## config.mk

```make
export PLATFORM = ihp-sg13g2
export DESIGN_NAME = simon_sched_ctrl
export DESIGN_NICKNAME = d
export VERILOG_FILES = /design/src/rtl/simon_pkg.sv /design/src/rtl/simon_sched_ctrl.sv
export SDC_FILE = /design/constraint.sdc
export NUM_CORES = 1
export LEC_CHECK = 0
export BUFFER_PORTS_ARGS = -buffer_cell sg13g2_buf_4
export CORE_AREA = 30 30 93 96
export DETAILED_ROUTE_END_ITERATION = 7
export DIE_AREA = 0 0 123 126
export PLACE_DENSITY_LB_ADDON = 0.25
export SLEW_MARGIN = 20
export SYNTH_ARGS = -nofsm -noshare
export SYNTH_HDL_FRONTEND = slang
export SYNTH_SLANG_ARGS = --single-unit
```

## constraint.sdc

```tcl
create_clock -name clk -period 1.1 [get_ports clk]
set_input_delay 0.33 -clock clk [delete_from_list [all_inputs] [get_ports clk]]
set_output_delay 0.33 -clock clk [all_outputs]
set_load 0.005 [all_outputs]
```

## src/rtl/simon_pkg.sv

```systemverilog
// Shared sizing and state encoding for the Simon key-schedule / round sequencer.
package simon_pkg;

   localparam int N       = 16;
   localparam int M       = 4;
   localparam int T       = 32;
   localparam int COUNT_W = $clog2(T);

   typedef enum logic [2:0] {
      S_IDLE  = 3'd0,
      S_KLOAD = 3'd1,
      S_KEXP  = 3'd2,
      S_PLOAD = 3'd3,
      S_ROUND = 3'd4,
      S_DONE  = 3'd5
   } state_t;

endpackage

```

## src/rtl/simon_sched_ctrl.sv

```systemverilog
// Sequencer for a Simon block cipher: optional key load/expansion, block load,
// T rounds (forward or reverse index), then a one-cycle done pulse.
//
// state   | meaning
// --------+-----------------------------------------------------------
// S_IDLE  | waiting for start, ready=1
// S_KLOAD | one cycle, load M key words, key_ok cleared
// S_KEXP  | T-M cycles, expand key words M..T-1
// S_PLOAD | one cycle, load the data block
// S_ROUND | T cycles, index 0..T-1 (encrypt) or T-1..0 (decrypt)
// S_DONE  | one cycle completion pulse
module simon_sched_ctrl
   import simon_pkg::*;
#(
   parameter int N = simon_pkg::N,
   parameter int M = simon_pkg::M,
   parameter int T = simon_pkg::T
) (
   input  logic                 clk,
   input  logic                 nReset,
   input  logic                 start,
   input  logic                 enc_dec,
   input  logic                 new_key,
   input  logic                 abort,
   output logic                 ready,
   output logic                 kLd,
   output logic                 kExp,
   output logic                 pLd,
   output logic                 rnd_en,
   output logic                 dir,
   output logic [$clog2(T)-1:0] count,
   output logic                 done,
   output logic                 key_ok
);

   localparam int CW = $clog2(T);
   localparam logic [CW-1:0] CNT_FIRST_EXP = CW'(M);
   localparam logic [CW-1:0] CNT_LAST      = CW'(T - 1);

   generate
      if (N < 1 || M < 1 || M >= T) begin : g_bad_params
         $error("simon_sched_ctrl: need N>=1 and 1<=M<T");
      end
   endgenerate

   state_t          state;
   state_t          state_nx;
   logic [CW-1:0]   count_nx;
   logic [CW-1:0]   round_last;
   logic            accept;

   assign accept     = (state == S_IDLE) && start && !abort;
   assign round_last = dir ? '0 : CNT_LAST;

   always_comb begin
      state_nx = state;
      unique case (state)
         S_IDLE:  if (accept) state_nx = (new_key || !key_ok) ? S_KLOAD : S_PLOAD;
         S_KLOAD: state_nx = S_KEXP;
         S_KEXP:  if (count == CNT_LAST) state_nx = S_PLOAD;
         S_PLOAD: state_nx = S_ROUND;
         S_ROUND: if (count == round_last) state_nx = S_DONE;
         S_DONE:  state_nx = S_IDLE;
         default: state_nx = S_IDLE;
      endcase
      // abort pre-empts every busy state, including the final KEXP/ROUND cycle
      if (abort && state != S_IDLE) state_nx = S_IDLE;
   end

   always_comb begin
      count_nx = '0;
      unique case (state_nx)
         S_KEXP:  count_nx = (state == S_KEXP) ? count + 1'b1 : CNT_FIRST_EXP;
         S_ROUND: begin
            if (state == S_ROUND) count_nx = dir ? count - 1'b1 : count + 1'b1;
            else                  count_nx = dir ? CNT_LAST : '0;
         end
         default: count_nx = '0;
      endcase
   end

   always_ff @(posedge clk or posedge nReset) begin
      if (nReset) begin
         state  <= S_IDLE;
         count  <= '0;
         dir    <= 1'b0;
         key_ok <= 1'b0;
      end else begin
         state <= state_nx;
         count <= count_nx;
         if (accept) dir <= enc_dec;
         if (state_nx == S_KLOAD)
            key_ok <= 1'b0;
         else if (state == S_KEXP && state_nx == S_PLOAD)
            key_ok <= 1'b1;
      end
   end

   // strobes are pure state decodes, so they are one-hot with each other
   assign ready  = (state == S_IDLE);
   assign kLd    = (state == S_KLOAD);
   assign kExp   = (state == S_KEXP);
   assign pLd    = (state == S_PLOAD);
   assign rnd_en = (state == S_ROUND);
   assign done   = (state == S_DONE);

endmodule

```

==> reports/qor.yml, run 1 <==
status: "completed"
die_w_um: 123
critPathLaunchType: "flip-flop"
synth.avg_cell_area_um2: 14.3
worstSetupEndpoint: "done"
cp.required_ps: 770
start_util: 0.353
finalCritPeriodShare: 0.980
max_freq_ghz: 0.928
drc: 0
clk_latency_ps: 160
intPower_mw: 0.758
synth_warnings: 1
initialDrtViolationCount: 42
setup.worst_path.start: "state[1]"
wl_metal3_mm: 1.39
netlist_area_um2: 1420
die_y_um: 126
synth_cell_type_count: 30
grt_first_pass_wirelength_mm: 5.03
io_buffers: 18
worstMarginPinSlew_ps: 190
ys_seq_elements: 10
wl_per_cell_um: 24.3
syn_nets: 105
hold_violations: 0
synth-main-ff-cell: "dfrbpq_1"
drv_fanout: 0
n_antenna_cell: 0
vias_per_cell: 5.93
place.gp.congestion: 0.486
synth_top_area_cell: "dfrbpq_1"
cts.path.max_buffers: 2
ir_drop_mv: 7.03
rr_endpoint: "count[3]"
grt_overflow_total: 0
row_count: 17
drt-metal2-wl_mm: 1.83
r2r-start: "state[2]"
h-tree-depth: 1
drv_slew: 0
fin_crit_ps: 1080
synth_top_area_share: 0.346
cp-end-kind: "primary output"
hp-class: "reg -> reg"
core_um2: 4010
cts_buffers: 3
fin_skew_ps: 5.49
pwr-share-seq: 0.556
dpl.cell_count: 122
powerDensity_nw_per_um2: 567
power_frac_clock: 0.134
tritoncts: "done"
dieArea_um2: 15500
fin_nets: 144
detailroute.via_count: 807
synthTopCellsByArea: "dfrbpq_1 (35%), nand3_1 (5.8%), xnor2_1 (4.1%), nand2b_1 (3.8%), o21ai_1 (3.8%)"
relSlewSlack: 0.924
yosysMostFrequentCell: "dfrbpq_1"
syn-instance-count: 99
setup-tns-final_ps: 0
cts.sinks: 10
fin_cells: 136
gr-usage-all-layers: 0.0291
arrival_ps: 750
p_sw_mw: 0.261
setup_violations: 0
taps: 0
layout-drive-gt1-share: 0.309
grt_pass1_vias: 756
ff2ff_setup_slack_ps: 80
dr.pass1.iters: 4
clockRootBuffer: "buf_2"
path_max_fanout: 5
maxCapViolations: 0
clkTransAtPathRegs_ps: 70
synthToLayoutAreaGrowth_pct: 26.8
dp_hpwl_mm: 2.50
grt_max_degree: 9
pwr-share-comb: 0.310
wl_mm: 3.31
critPathKind: "reg -> out"
rsz0062_at_grt: "true"
synth_seq_area_share: 0.346
num_io_pins: 19
rr_worst_depth: 6
dr_wl_metal4_um: 86
ys_top_cells_by_count: "dfrbpq_1 (10), nand3_1 (9), inv_1 (7), nor2_1 (7)"
ant_nets: 0
grt_antenna_before_repair: 0
leakagePower_nw: 146
switching_share: 0.256
==> area by class of cell <==
class	instances	area (µm²)
Timing Repair Buffer	39	443
Inverter	8	58.1
Clock buffer	3	27.2
Fill cell	266	2210
Sequential cell	10	499
Multi-Input combinational cell	76	769
==> per-stage QoR <==
step	util	worst slack (ps)	hold WS (ps)	power (mW)	cell area [µm²]
final	0.448	22.0	311	1.02	1800
after global routing	0.448	-35.6	316	1.07	1800
after floorplan	-	130	278	0.763	1420
after CTS	0.436	5.55	310	1.01	1750
after global placement	0.411	21.4	302	0.866	1650
after detailed placement	0.411	3.11	292	0.864	1650
==> routing by layer <==
layer / track usage / up-vias / part of all wire
Metal3: 0.0446 / 19 / 0.42
Metal5: 0 / - / 0
Metal2: 0.0759 / 370 / 0.55
Metal1: - / 418 / -
Metal4: 0 / 0 / 0.026
==> layout by cell type (no fill, tap or decap) <==
cell | netlist | routed
a21oi_1 | 5 | 5
a21oi_2 | 1 | 1
a221oi_1 | 1 | 1
a22oi_1 | 3 | 3
and2_1 | 4 | 4
and4_2 | 1 | 1
buf_1 | 0 | 16
buf_2 | 0 | 6
buf_4 | 3 | 19
buf_8 | 1 | 1
dfrbpq_1 | 10 | 5
dfrbpq_2 | 0 | 5
inv_1 | 7 | 6
inv_2 | 0 | 1
inv_8 | 1 | 1
mux2_1 | 1 | 1
nand2_1 | 6 | 6
nand2_2 | 1 | 1
nand2b_1 | 6 | 6
nand2b_2 | 1 | 1
nand3_1 | 9 | 9
nand3b_1 | 1 | 1
nand4_1 | 2 | 2
nor2_1 | 7 | 6
nor2_2 | 2 | 3
nor2b_1 | 5 | 5
nor3_1 | 5 | 4
nor3_2 | 0 | 1
nor4_1 | 1 | 1
nor4_2 | 1 | 1
o21ai_1 | 6 | 6
or2_1 | 2 | 2
xnor2_1 | 4 | 4
xor2_1 | 1 | 1
==> critical path: stages (launching register included) <==
cell	delay, ps
dfrbpq_2	230
nand2b_1	160
nor2_1	90
buf_4	110
==> repair_timing <==
item,in CTS,in global routing
pin swaps,2,4
endpoints found under the setup margin,8,9
setup buffers,8,3
resized for setup,3,6
hold buffers,0,0
==> registers in the layout (all words and copies together), names as in the netlist <==
register	flops
state	3
dir	1
count	5
key_ok	1
==> worst min-delay path by stage <==
| stage | start | end | slack [ps] | cells past startpoint |
|---|---|---|---|---|
| global route | abort | count[0] | 320 | 2 |
| global placement | key_ok | key_ok | 300 | 2 |
| detailed placement | key_ok | key_ok | 290 | 2 |
| CTS | key_ok | key_ok | 310 | 2 |
| floorplan | key_ok | key_ok | 280 | 2 |
| finish | key_ok | key_ok | 310 | 2 |
==> kinds of logic (layout without fill, tap and decap cells) <==
kind of cell    count (synthesis)  after routing  synth area share
flops                          10             10             0.346
compound gates                 16             16             0.114
mux                             1              1            0.0128
buf+inv                        13             50             0.119
xor+xnor                        5              5            0.0512
simple gates                   54             54             0.357
==> power by group through the flow <==
stage	clock [mW]	combinational [mW]	sequential, mW
3_5_place_dp	0	0.290	0.574
5_1_grt	0.158	0.348	0.569
4_1_cts	0.143	0.306	0.565
6_report	0.137	0.315	0.566
3_3_place_gp	0	0.294	0.572
2_1_floorplan	0	0.200	0.563
(Power assumes the default switching activity.)
==> run 2: changes to the inputs <==
--- a/config.mk
+++ b/config.mk
@@ -7,6 +7,7 @@
 export LEC_CHECK = 0
 export BUFFER_PORTS_ARGS = -buffer_cell sg13g2_buf_4
 export CORE_AREA = 30 30 93 96
+export CTS_BUF_LIST = sg13g2_buf_16
 export DETAILED_ROUTE_END_ITERATION = 7
 export DIE_AREA = 0 0 123 126
 export PLACE_DENSITY_LB_ADDON = 0.25
==> reports/qor.yml, run 2 (same netlist as run 1, synthesis figures left out) <==
status: "completed"
ir_drop_mv: 3.73
drt-metal2-wl_mm: 1.75
cp-end-kind: "primary output"
clk_latency_ps: 120
use_metal3: 0.0457
grt_overflow_total: 0
dieArea_um2: 15500
clockRootBuffer: "buf_16"
drv_slew: 0
grt_antenna_before_repair: 0
largest_register_ffs: 5
h-tree-depth: 1
final_cell_mix: "buf_4 (21), nand3_1 (9), buf_1 (8)"
relSlewSlack: 0.923
fin_hold_ws_ps: 300
grt_first_pass_wirelength_mm: 4.81
wl_per_cell_um: 24.9
dr_wl_metal4_um: 42
cts_buffers: 3
dp_hpwl_mm: 2.50
drv_fanout: 0
tritoncts: "done"
hp-class: "reg -> reg"
arrival_ps: 730
top_regs: "count x5, state x3"
cts_hold_buf: 0
final_common_cell: "buf_4"
path_max_fanout: 8
fin_cells: 128
synthToLayoutAreaGrowth_pct: 28.9
taps: 0
maxCapViolations: 0
metal2_usage: 0.0702
num_io_pins: 19
drc: 0
rr_worst_depth: 6
fin_nets: 136
dr.pass1.iters: 4
detailroute.via_count: 738
vias_per_cell: 5.77
grt_pass1_vias: 740
r2r-start: "state[2]"
powerDensity_nw_per_um2: 760
grt-busiest-layer: "Metal2"
hold-path-cell-count: 2
final_util: 0.456
critPathLaunchType: "flip-flop"
gr-usage-all-layers: 0.0282
row_count: 17
max_freq_ghz: 0.946
cp.required_ps: 770
io_buffers: 18
cts.sinks: 10
gr-usage-metal4: 0
cts.path.max_buffers: 2
fin_skew_ps: 0.947
min_from: "key_ok"
critPathKind: "reg -> out"
wl_metal3_mm: 1.40
die_y_um: 126
setup.worst_path.start: "state[2]"
rsz0062_at_grt: "false"
worstMarginPinSlew_ps: 192
initialDrtViolationCount: 47
ant_nets: 0
layout-drive-gt1-share: 0.289
dpl.cell_count: 122
finalCritPeriodShare: 0.961
place.gp.congestion: 0.486
fin_crit_ps: 1060
wl_mm: 3.19
hold_violations: 0
largest-register: "count"
grt_max_degree: 9
die_w_um: 123
setup_violations: 0
clkTransAtPathRegs_ps: 20
core_um2: 4010
start_util: 0.353
n_antenna_cell: 0
setup-tns-final_ps: 0
leakagePower_nw: 147
## run 2: cell types whose count changed in the layout (fill, tap and decap cells not counted), moves of 2 or more
cell	previous run	this run
buf_16	0	3
dfrbpq_2	5	3
buf_1	16	8
dfrbpq_1	5	7
buf_4	19	21
buf_2	6	2
## run 2: through the flow
| stage | cell area [µm²] | power [mW] | worst slack (ps) |
|---|---|---|---|
| global route | 1830 | 1.45 | 1.46 |
| global placement | 1650 | 0.866 | 21.4 |
| finish | 1830 | 1.39 | 42.7 |
| CTS | 1800 | 1.39 | 7.08 |
| floorplan | 1420 | 0.763 | 130 |
| detailed placement | 1650 | 0.864 | 3.11 |
## run 2: area by class of cell
class	count	area [µm²]
Fill cell	256	2180
Multi-Input combinational cell	76	758
Sequential cell	10	495
Timing Repair Buffer	31	381
Clock buffer	3	136
Inverter	8	56.2
## run 2: worst paths after layout
kind                       slack, ps        to
setup / recovery                  40    rnd_en
hold / removal                   300    key_ok
setup reg to reg                  70  count[3]
hold reg to reg                  300    key_ok
max in group asynchronous        430  state[2]
min in group asynchronous        480  count[3]
## run 2: metal layers
layer,share of wire,up-vias
Metal5,0,-
Metal4,0.013,0
Metal3,0.44,8
Metal2,0.55,328
Metal1,-,402
## run 2: worst max-delay path, stage by stage (launching register included)
cell	delay, ps
dfrbpq_2	220
buf_1	110
nand2_2	140
inv_8	50
buf_4	90
## run 2: what timing repair did
item	CTS	global route
setup buffers	1	2
resized for setup	2	1
endpoints found under the setup margin	2	9
pin swaps	0	1
## run 2: where the power goes
part | switching, mW | internal [mW]
Clock | 0.123 | 0.396
Sequential | 0.0303 | 0.541
Combinational | 0.141 | 0.157
Total | 0.294 | 1.09
